### config.mk
export PLATFORM = asap7
export DESIGN_NAME = cordic_adder
export DESIGN_NICKNAME = d
export VERILOG_FILES = /design/src/rtl/cordic_pkg.sv /design/src/rtl/full_adder.sv /design/src/rtl/cordic_adder.sv
export SDC_FILE = /design/constraint.sdc
export NUM_CORES = 1
export LEC_CHECK = 0
export ABC_AREA = 1
export BUFFER_PORTS_ARGS = -buffer_cell BUFx2_ASAP7_75t_R
export CAP_MARGIN = 10
export CORE_MARGIN = 3
export CORE_UTILIZATION = 50
export CORNER = WC
export CTS_CLUSTER_SIZE = 14
export DETAILED_ROUTE_END_ITERATION = 12
export GPL_TIMING_DRIVEN = 0
export PLACE_DENSITY_LB_ADDON = 0.15
export SYNTH_ARGS = -nofsm -noshare
export SYNTH_HDL_FRONTEND = slang
export SYNTH_SLANG_ARGS = --single-unit
export TNS_END_PERCENT = 10
### constraint.sdc
# times in ps, capacitances in fF
create_clock -name clk -period 1550 [get_ports clk]
set_input_delay 77.5 -clock clk [delete_from_list [all_inputs] [get_ports clk]]
set_output_delay 77.5 -clock clk [all_outputs]
set_load 0.5 [all_outputs]
### src/rtl/cordic_pkg.sv
// Shared constants for the CORDIC datapath blocks.
// Latency: n/a (constants only).
// Backpressure: n/a.
package cordic_pkg;

   // Default datapath width used by the x/y/z update adders.
   localparam int CORDIC_W     = 16;
   // Widest adder the datapath is expected to instantiate.
   localparam int CORDIC_MAX_W = 64;

endpackage : cordic_pkg

### src/rtl/full_adder.sv
// One-bit full-adder cell, the building block of the ripple-carry core.
// Latency: purely combinational.
// Backpressure: none.
// Ports: a, b, cin -> s (sum bit), cout (carry to the next cell).
module full_adder (
   input  logic a,
   input  logic b,
   input  logic cin,
   output logic s,
   output logic cout
);

   logic w_p;

   // Propagate term is shared by the sum and the carry equations.
   assign w_p  = a ^ b;
   assign s    = w_p ^ cin;
   assign cout = (a & b) | (cin & w_p);

endmodule : full_adder

### src/rtl/cordic_adder.sv
// N-bit ripple-carry adder with carry-in/out and registered result for the CORDIC datapath.
// Latency: 1 cycle from in_valid to out_valid; one operation per cycle, no bubbles.
// Backpressure: none; the consumer must take the result whenever out_valid is high.
// Ports: clk, rst (sync, active-high), in_valid, a, b, cin -> s, cout, out_valid
//        (plus ovf, signed overflow, when CORDIC_ADDER_OVF_EN is defined).
// N is expected to lie in 2..CORDIC_MAX_W.
module cordic_adder
   import cordic_pkg::*;
#(
   parameter int N = CORDIC_W
) (
   input  logic         clk,
   input  logic         rst,
   input  logic         in_valid,
   input  logic [N-1:0] a,
   input  logic [N-1:0] b,
   input  logic         cin,
   output logic [N-1:0] s,
   output logic         cout,
`ifdef CORDIC_ADDER_OVF_EN
   output logic         ovf,
`endif
   output logic         out_valid
);

   logic [N-1:0] w_sum;
   // w_carry[i] is the carry into cell i; w_carry[N] is the final carry-out.
   logic [N:0]   w_carry;

   logic [N-1:0] r_s;
   logic         r_cout;
   logic         r_vld;

   assign w_carry[0] = cin;

   for (genvar i = 0; i < N; i++) begin : g_fa
      full_adder u_fa (
         .a    (a[i]),
         .b    (b[i]),
         .cin  (w_carry[i]),
         .s    (w_sum[i]),
         .cout (w_carry[i+1])
      );
   end

   // Reset wins over a same-cycle valid, so that operation is dropped.
   // Without a valid input the result holds and only the strobe drops.
   always_ff @(posedge clk) begin
      if (rst) begin
         r_s    <= '0;
         r_cout <= 1'b0;
         r_vld  <= 1'b0;
      end else begin
         r_vld <= in_valid;
         if (in_valid) begin
            r_s    <= w_sum;
            r_cout <= w_carry[N];
         end
      end
   end

`ifdef CORDIC_ADDER_OVF_EN
   logic r_ovf;

   // Signed overflow: carry into the MSB differs from carry out of it.
   always_ff @(posedge clk) begin
      if (rst) begin
         r_ovf <= 1'b0;
      end else if (in_valid) begin
         r_ovf <= w_carry[N-1] ^ w_carry[N];
      end
   end

   assign ovf = r_ovf;
`endif

   assign s         = r_s;
   assign cout      = r_cout;
   assign out_valid = r_vld;

endmodule : cordic_adder

# == After elaboration in Yosys (flattened, before gate mapping) ==
# Cells that the tools add are included.
# classes
bitwise_logic,80
# ops
operator,n
$and 1x1->1,32
$xor 1x1->1,32
$or 1x1->1,16
# totals
output_inout_bits,18
ff_bits,18
input_bits,36

# == Depth between registers and ports, before layout ==
# Gate-level depths: netlist (run 1).
# logic_depth
word_depth,33
depth_mapped,33
mapped_depth_nobuf,33

# == By module ==
# Synthesis (run 1) repeated with hierarchy kept, for this count alone.
# hier_totals
hier_cells,142
area_unflattened_um2,17.890
# modules_own_cells
module,instances,area_each_um2,cells_per_inst
cordic_adder,1,12.291,94
full_adder,16,0.350,3

# == Worst setup path before layout (run 1) ==
# No wires, ideal clock.
# synth_path
path_type,input to register
startpoint,input b[0]
endpoint,"register r_s[15], in the netlist s[15]"
setup_slack_ps,455.1
n_path_buf,0
required_time_ps,1520.9
stages,33
arrival_time_ps,1065.8
cell_sequence,FAx1 INVx1 FAx1 INVx1 FAx1 INVx1 FAx1 INVx1 FAx1 INVx1 FAx1 INVx1 FAx1 INVx1 FAx1 INVx1 FAx1 INVx1 FAx1 INVx1 FAx1 INVx1 FAx1 INVx1 FAx1 INVx1 FAx1 INVx1 FAx1 INVx1 FAx1 AND2x4 NOR2x2
# synth_between
elab_chain_len,32
word_cells_on_any_way,33
classes_between,33 x bitwise
# synth_lines
element,line_no,text
from (decl),cordic_adder.sv:16,"input logic [N-1:0] b,"
$xor 1x1->1,full_adder.sv:16,assign w_p = a ^ b;
$and 1x1->1,full_adder.sv:18,assign cout = (a & b) | (cin & w_p);
$or 1x1->1 *,full_adder.sv:18,
$and 1x1->1 *,full_adder.sv:18,
$or 1x1->1 *,full_adder.sv:18,
$and 1x1->1 *,full_adder.sv:18,
$or 1x1->1 *,full_adder.sv:18,
$and 1x1->1 *,full_adder.sv:18,
(+16 left out),--,
$or 1x1->1 *,full_adder.sv:18,
$and 1x1->1 *,full_adder.sv:18,
$or 1x1->1 *,full_adder.sv:18,
$and 1x1->1 *,full_adder.sv:18,
$or 1x1->1 *,full_adder.sv:18,
$and 1x1->1 *,full_adder.sv:18,
$or 1x1->1 *,full_adder.sv:18,
$xor 1x1->1 *,full_adder.sv:17,assign s = w_p ^ cin;
to (signal assigned),cordic_adder.sv:56,r_s <= w_sum;
to (decl),cordic_adder.sv:30,logic [N-1:0] r_s;
# Mark *: on every way between the ends. The rest lies on a longest branch, timed or not.
# A chain may end at the register's enable or synchronous reset.

# == Worst setup path in the final report (run 1) ==
# Ends and elaborated chain as after synthesis.

==> results of run 1 <==
## routing by layer
layer	routed length (um)	share of wire [%]
M3	154	40
M4	65	17
M5	72	19
M6	0	0
M2	96	25
M7	0	0
## flip-flops by register name, summed over array words and instances, names as in the netlist
| name | count |
|---|---|
| cout | 1 |
| out_valid | 1 |
| s | 16 |
## synth_stat cells
library cell / n
INVx3: 17
INVx1: 16
NOR2x2: 17
AND2x4: 12
OAI21x1: 17
AND2x2: 6
BUFx12f: 5
DFFHQNx1: 18
FAx1: 16
INVx5: 1
## logic make-up (layout without fill, tap and decap cells)
group,Yosys count,in the layout,synth area share [%]
adders and majority gates,16,16,17.6
AOI/OAI and AO/OA,17,17,10.7
DFF,18,18,28.2
and+or+nand+nor,35,35,25.5
buffers and inverters,39,95,18.0
## final cells by class
| type | instances | share of cell area (%) |
|---|---|---|
| Multi-Input combinational cell | 68 | 41.8 |
| Sequential cell | 18 | 21.9 |
| Timing Repair Buffer | 52 | 15.8 |
| Inverter | 34 | 8.52 |
| Buffer | 5 | 5.48 |
| Tap cell | 42 | 5.11 |
| Clock buffer | 4 | 1.40 |
## worst reg2reg max path: stages (launching register included)
cell and delay [ps]:
DFFHQNx1 95, INVx3 18, OAI21x1 21, NOR2x2 15
## worst min-delay path by stage
stage	startpoint	to	slack (ps)	depth (start not counted)
6_report	in_valid	s[11]$_SDFFE_PP0P_	50	3
5_1_grt	in_valid	s[8]$_SDFFE_PP0P_	46	3
4_1_cts	in_valid	s[9]$_SDFFE_PP0P_	47	3
3_5_place_dp	s[4]$_SDFFE_PP0P_	s[4]$_SDFFE_PP0P_	103	3
3_3_place_gp	s[5]$_SDFFE_PP0P_	s[5]$_SDFFE_PP0P_	102	3
2_1_floorplan	rst	s[10]$_SDFFE_PP0P_	97	3
## metrics by stage
| stage | power (mW) | hold WS [ps] | setup slack, ps | std cells | utilization, % |
|---|---|---|---|---|---|
| floorplan | 0.0230 | 96.8 | 455 | 125 | - |
| global placement | 0.0264 | 102 | 376 | 219 | 68.9 |
| detailed placement | 0.0266 | 103 | 348 | 219 | 68.9 |
| CTS | 0.0322 | 47.3 | 422 | 223 | 69.9 |
| global route | 0.0330 | 46.0 | 365 | 223 | 69.9 |
| finish | 0.0317 | 49.7 | 436 | 223 | 69.9 |
## power by group
part	switching (mW)	internal, mW	total (mW)
Clock	0.00332	0.00247	0.00580
Combinational	0.00606	0.00684	0.0131
Sequential	0.000682	0.0120	0.0128
## placed cells by master (no fill, tap or decap), drive strengths merged
master	Yosys	routed
AND2	18	18
DFFHQN	18	18
INV	34	34
BUF	5	61
OAI21	17	17
NOR2	17	17
FA	16	16
==> impl_metrics.ini, run 1 <==
[clock_tree]
cts_setup_buffers = 0
root_buffer = BUFx2
cts_sinks = 18
ctsHoldBuffers = 0
htreeDepth = 1
clk_pin_slew_ps = 48
cts_buffer_depth = 2
cts_made_buffers = 3
clk_latency_ps = 66
cts_tree = done
ctsResizeCount = 0

[routing]
num_vias = 1085
first_pass_iters = 2
drt-total-wl_um = 388
drtIter0Drc = 26
routed_via_density = 4.87
final_antenna_net_count = 0
drc_errors = 0
wl_per_cell_um = 1.74

[sta]
clock_skew_ps = 0
slew_headroom_pct = 76.7
setup_viol = 0
fin_crit_sh_pct = 71.9
layout_min_cycle_time_ps = 1114
finalHoldViolCount = 0
rsz0062_at_grt = no
tightestPinTransition_ps = 74.7
slew_violations = 0
timing.setup.tns_ps = 0
timing.fmax_mhz = 897

[logic_synthesis]
synth_area_leaders = DFFHQNx1 (28%), FAx1 (18%), NOR2x2 (13%), OAI21x1 (11%), AND2x4 (9.4%)
synth_area_per_cell_um2 = 0.149
ys_seq_area_share_pct = 28.2
syn_nets = 177
syn-cell-area_um2 = 18.6
yosys.area.top_type = DFFHQNx1
ys_warn_count = 1
synth_top_area_share_pct = 28.2
synthCells = 125
ys_ff_latch = 18
ys_types = 10

[cells_and_area]
seqCellArea_um2 = 5.25
finalNetCount = 234
drive_above_1_share_pct = 63.0
area_growth_pct = 28.8
nFillCells = 192
postLayoutCellArea_um2 = 24.0
n_antenna_cell = 0
multi_input_area_um2 = 10.0

[setup_path]
reg2reg_depth = 3
cp.arrival_ps = 1161
cp-startpoint = b[0]
rr_endpoint = cout$_SDFFE_PP0P_
start_kind = input pin
crit_required_ps = 1596
end_kind = register
critPathSlowestCell = FAx1
path_max_fanout = 1
path_buf_inv = 16
critical_path_class = input pin to register
cp.depth = 34
r2r_slack_ps = 1386
regToRegStartpoint = cout$_SDFFE_PP0P_
crit_top_cell = FAx1
cpLargestDelayFamily = adder cells
critPathCapture = s[15]$_SDFFE_PP0P_
slowest_delay_ps = 76

[pwr]
p_leak_nw = 283
peakVddDrop_uv = 424
power_density_mw_per_mm2 = 1320

[grt]
grt_overflow = 0
first_global_vias = 1232
use_m3_pct = 5.70
m4_usage_pct = 2.98
top_usage_layer = M3
grt_pass1_wl_um = 614
grt_max_degree = 11
grt_usage_pct = 3.38
grtUsagem2_pct = 4.70

[floorplanning]
core_area_um2 = 34.3
start_util_pct = 54.3
ios = 54
die_w_um = 12.1
dieArea_um2 = 146
fp-row-count = 21
die_y_um = 12.1

[flow_run]
maxCapViolCount = 0

[placed_design]
io_buffers = 52
place_area_um2 = 23.6
place.gp.congestion = 0.479
post-dp-hpwl_um = 367

[min_path]
hold_class = input pin to register

[outcome]
status = finished clean
(Power assumes the default switching activity.)
==> inputs of run 2 (changes only) <==
Settings changed: ABC_AREA 1 to 0, CORE_UTILIZATION 50 to 44.
Clock period 1550 ps to 905 ps, I/O delays scaled along.
==> impl_metrics.ini, run 2 <==
[grt]
grt_pass1_wl_um = 619
first_global_vias = 1237
grt_usage_pct = 3.40
grt_overflow = 0
grt_max_degree = 11

[clock_tree]
htreeDepth = 1
ctsHoldBuffers = 0
cts_setup_buffers = 0
root_buffer = BUFx2
clk_pin_slew_ps = 50
cts_made_buffers = 3
cts_tree = done
cts_sinks = 18
cts_buffer_depth = 2
clk_latency_ps = 67

[cells_and_area]
drive_above_1_share_pct = 53.0
n_antenna_cell = 0
seqCellArea_um2 = 5.25
area_growth_pct = 34.1
layout.cells.most_common = BUFx2
final_core_util_pct = 64.3
nFillCells = 187
multi_input_area_um2 = 6.82
finalNetCount = 234
final_cell_mix = BUFx2 (59), INVx1 (34), DFFHQNx1 (18)
largest_reg_flops = 16

[logic_synthesis]
ys_types = 9
syn-cell-area_um2 = 16.6
synth_top_area_share_pct = 31.6
synth_area_leaders = DFFHQNx1 (32%), FAx1 (20%), OA211x2 (12%), BUFx6f (11%), INVx1 (9.0%)
ys_warn_count = 1
ys.flop_type = DFFHQNx1
synthCells = 125
ys_seq_area_share_pct = 31.6
synth_most_common_cell = INVx1
async_reset_ff_share_pct = 0
ys_ff_latch = 18
syn_nets = 177
yosys-top-cells-count = INVx1 (34), DFFHQNx1 (18), NAND2x1 (17), OA211x2 (17), FAx1 (16)
yosys.area.top_type = DFFHQNx1
synth_area_per_cell_um2 = 0.133

[routing]
num_vias = 1130
drc_errors = 0
route.m3.wl_um = 141
drt-total-wl_um = 394
wirelength_m2_um = 120
wl_per_cell_um = 1.77
drtIter0Drc = 13
routed_via_density = 5.07
final_antenna_net_count = 0
wl_m4_um = 61
first_pass_iters = 2
top_layer_used = M5

[floorplanning]
core_area_um2 = 34.6
die_w_um = 12.1
start_util_pct = 48.0
fp-row-count = 21
die_y_um = 12.1
ios = 54
dieArea_um2 = 147

[sta]
layout_min_cycle_time_ps = 1085
setup_viol = 4
slew_violations = 0
rsz0062_at_grt = yes
finalHoldViolCount = 0
clock_skew_ps = 0
slew_headroom_pct = 76.2
fin_crit_sh_pct = 120
hold_slack_ps = 53.3
timing.setup.tns_ps = -496
fin_ws_ps = -180
timing.fmax_mhz = 921
tightestPinTransition_ps = 76.1

[placed_design]
io_buffers = 52
post-dp-hpwl_um = 353
place.gp.congestion = 0.476

[pwr]
power_uw = 51.3
peakVddDrop_uv = 747
p_leak_nw = 261
power_density_mw_per_mm2 = 2300

[setup_path]
cp.arrival_ps = 1135
critical_path_class = input pin to register
critPathSlowestCell = FAx1
crit_required_ps = 955
path_max_fanout = 1
end_kind = register
crit_top_cell = FAx1
slowest_delay_ps = 74
start_kind = input pin

[outcome]
status = finished, violations left
violations = setup timing

[min_path]
hold_class = input pin to register

[flow_run]
maxCapViolCount = 0
[run 2: cell types whose count changed after synthesis, sizes merged]
| cell | previous run | this run |
|---|---|---|
| OAI21 | 17 | 0 |
| NOR2 | 17 | 0 |
| AND2 | 18 | 1 |
| NAND2 | 0 | 17 |
| BUF | 5 | 22 |
| OA211 | 0 | 17 |
[run 2: path summary, 6_finish.rpt]
| kind | start | to | slack (ps) | depth (start not counted) |
|---|---|---|---|---|
| setup / recovery | b[0] | s[15]$_SDFFE_PP0P_ | -180 | 35 |
| hold / removal | in_valid | out_valid$_SDFF_PP0_ | 53 | 3 |
| setup reg to reg | s[11]$_SDFFE_PP0P_ | s[11]$_SDFFE_PP0P_ | 720 | 3 |
| hold reg to reg | cout$_SDFFE_PP0P_ | cout$_SDFFE_PP0P_ | 138 | 3 |
[run 2: layer usage]
layer  up-vias  global-route usage [%]
M3          76                    5.35
M4          35                    2.80
M7           -                       0
M6           0                       0
M1         433                       -
M5           0                    3.45
M2         586                    5.63
[run 2: report_power, final]
part           switching, mW  leakage [nW]  total (mW)  internal [mW]
clock                0.00584          4.71      0.0101        0.00423
sequential          0.000466          51.4      0.0212         0.0206
combinational        0.00808           205      0.0201         0.0118
[run 2: cells by family (layout without fill, tap and decap cells)]
kind of cell	Yosys count	count (layout)	share of synthesized area, %
buffers and inverters	56	112	27.3
adders and majority gates	16	16	19.7
DFF	18	18	31.6
AOI/OAI and AO/OA	17	17	11.9
and+or+nand+nor	18	18	9.48
[run 2: final cells by class]
type                    count  share of cell area (%)
multi-input cells          51                    30.6
well taps                  42                    5.50
clock buffers               4                    1.51
flip-flops and latches     18                    23.6
repair buffers             52                    18.4
inverters                  34                    6.68
plain buffers              22                    13.7
[run 2: repair_timing]
item                                   4_1_cts  5_1_grt
gates resized for setup                      9        0
pin swaps                                    0        2
setup endpoints to repair                    5        5
endpoints found under the hold margin        0        0
[run 2: stage by stage]
step / std cells / worst slack, ps / area (um2)
after global routing: 223 / -252 / 22.3
after detailed placement: 219 / -284 / 21.6
after global placement: 219 / -268 / 21.6
after CTS: 223 / -198 / 22.3
after floorplan: 125 / -189 / 16.6
final: 223 / -180 / 22.3
[run 2: critical path: cells and delay by family]
family                   cells  cell delay (ps)
adder cells (fa/ha/maj)     16              576
buffers and inverters       17              444
AO/OA/AOI/OAI                1               43
AND/OR/NAND/NOR              1               24
==> inputs of run 3 (changes only) <==
Settings changed: CORE_ASPECT_RATIO set to 1.25.
==> impl_metrics.ini, run 3 (same netlist as run 2, synthesis figures left out) <==
[outcome]
status = finished, violations left
violations = setup timing

[sta]
setup_viol = 5
tightestPinTransition_ps = 75.4
rsz0062_at_grt = yes
clock_skew_ps = 0
slew_violations = 0
timing.setup.tns_ps = -498
fin_crit_sh_pct = 120
fin_ws_ps = -177
slew_headroom_pct = 76.4
finalHoldViolCount = 0
layout_min_cycle_time_ps = 1082
timing.fmax_mhz = 924

[placed_design]
io_buffers = 52
place_inst = 225
dpl_worst_slack_ps = -276
place_area_um2 = 21.8
post-dp-hpwl_um = 350
place.gp.congestion = 0.478

[floorplanning]
die_y_um = 12.9
ios = 54
die_w_um = 11.5
core_area_um2 = 35.3
start_util_pct = 47.0
dieArea_um2 = 148
fp-row-count = 24

[routing]
wirelength_m2_um = 118
routed_via_density = 4.77
wl_m4_um = 63
drtIter0Drc = 22
drt-total-wl_um = 390
first_pass_iters = 3
route.m3.wl_um = 155
num_vias = 1088
drc_errors = 0
final_antenna_net_count = 0
wl_per_cell_um = 1.71

[pwr]
power_density_mw_per_mm2 = 2200
peakVddDrop_uv = 936
power_frac_comb_pct = 40.9
p_switching_uw = 13.7
p_int_uw = 35.2
seqPwrFrac_pct = 43.0
netSwitchingFraction_pct = 28.0
p_clk_share_pct = 16.1
p_leak_nw = 260

[setup_path]
path_buf_inv = 17
r2r_slack_ps = 722
slowest_delay_ps = 71
crit_required_ps = 952
critPathSlowestCell = FAx1
cp.depth = 35
end_kind = register
start_kind = input pin
cpLargestDelayFamily = adder cells
path_max_fanout = 1
critical_path_class = input pin to register
reg2reg_depth = 3
cp.arrival_ps = 1129
crit_top_cell = FAx1

[grt]
grt_usage_pct = 3.32
grt_max_degree = 11
grt_overflow = 0
first_global_vias = 1211
grt_pass1_wl_um = 612

[cells_and_area]
final_cell_mix = BUFx2 (59), INVx1 (34), DFFHQNx1 (18)
area_growth_pct = 34.6
drive_above_1_share_pct = 52.8
layout.cells.most_common = BUFx2
n_antenna_cell = 0
finalNetCount = 234
final_cells = 228
largest_reg_flops = 16
postLayoutCellArea_um2 = 22.4

[min_path]
hold_class = input pin to register
hold_path_depth = 3

[clock_tree]
clk_pin_slew_ps = 46
cts_buffer_depth = 2
cts_sinks = 18
ctsHoldBuffers = 0
clk_latency_ps = 64
htreeDepth = 1
root_buffer = BUFx2
cts_tree = done
cts_made_buffers = 3

[flow_run]
maxCapViolCount = 0
run 3: final timing paths:
kind,from,to
setup / recovery,b[0],s[15]$_SDFFE_PP0P_
hold / removal,in_valid,out_valid$_SDFF_PP0_
setup reg to reg,s[4]$_SDFFE_PP0P_,s[4]$_SDFFE_PP0P_
hold reg to reg,s[1]$_SDFFE_PP0P_,s[1]$_SDFFE_PP0P_
run 3: repair_timing:
item                       in CTS  in global routing
pin swaps                       2                  2
hold endpoints to repair        0                  0
setup endpoints to repair       5                  5
setup buffers                   0                  0
gates resized for setup         9                  1
run 3: power groups by stage:
stage	clock network (mW)	registers, mW	logic (mW)
final	0.00791	0.0212	0.0201
after global routing	0.00869	0.0212	0.0214
after CTS	0.00824	0.0212	0.0205
after detailed placement	0	0.0219	0.0201
after global placement	0	0.0219	0.0199
after floorplan	0	0.0218	0.0141
run 3: per-layer routing:
metal | up-vias | track usage [%] | share of wire, %
M3 | 64 | 5.50 | 40
M1 | 431 | - | -
M5 | 0 | 2.58 | 13
M7 | - | 0 | 0
M2 | 565 | 5.55 | 30
M4 | 28 | 3.02 | 16
M6 | 0 | 0 | 0
run 3: final cells by class:
type                    instances  area [um2]
plain buffers                  22        3.05
clock buffers                   3       0.219
fillers                       213        13.0
inverters                      34        1.49
multi-input cells              51        6.82
flip-flops and latches         18        5.25
well taps                      48        1.40
repair buffers                 52        4.13
run 3: tightest hold or removal path: cells and delay by family:
kind	cells	cell delay (ps)
and+or+nand+nor	1	37
buffers and inverters	2	64
run 3: metrics by stage:
stage                     hold slack [ps]  util, %  total power, mW
after floorplan                       119        -           0.0360
after detailed placement              136     61.7           0.0420
after global routing                 56.4     63.2           0.0513
after CTS                            54.8     63.2           0.0499
after global placement                135     61.7           0.0418
final                                56.7     63.2           0.0492
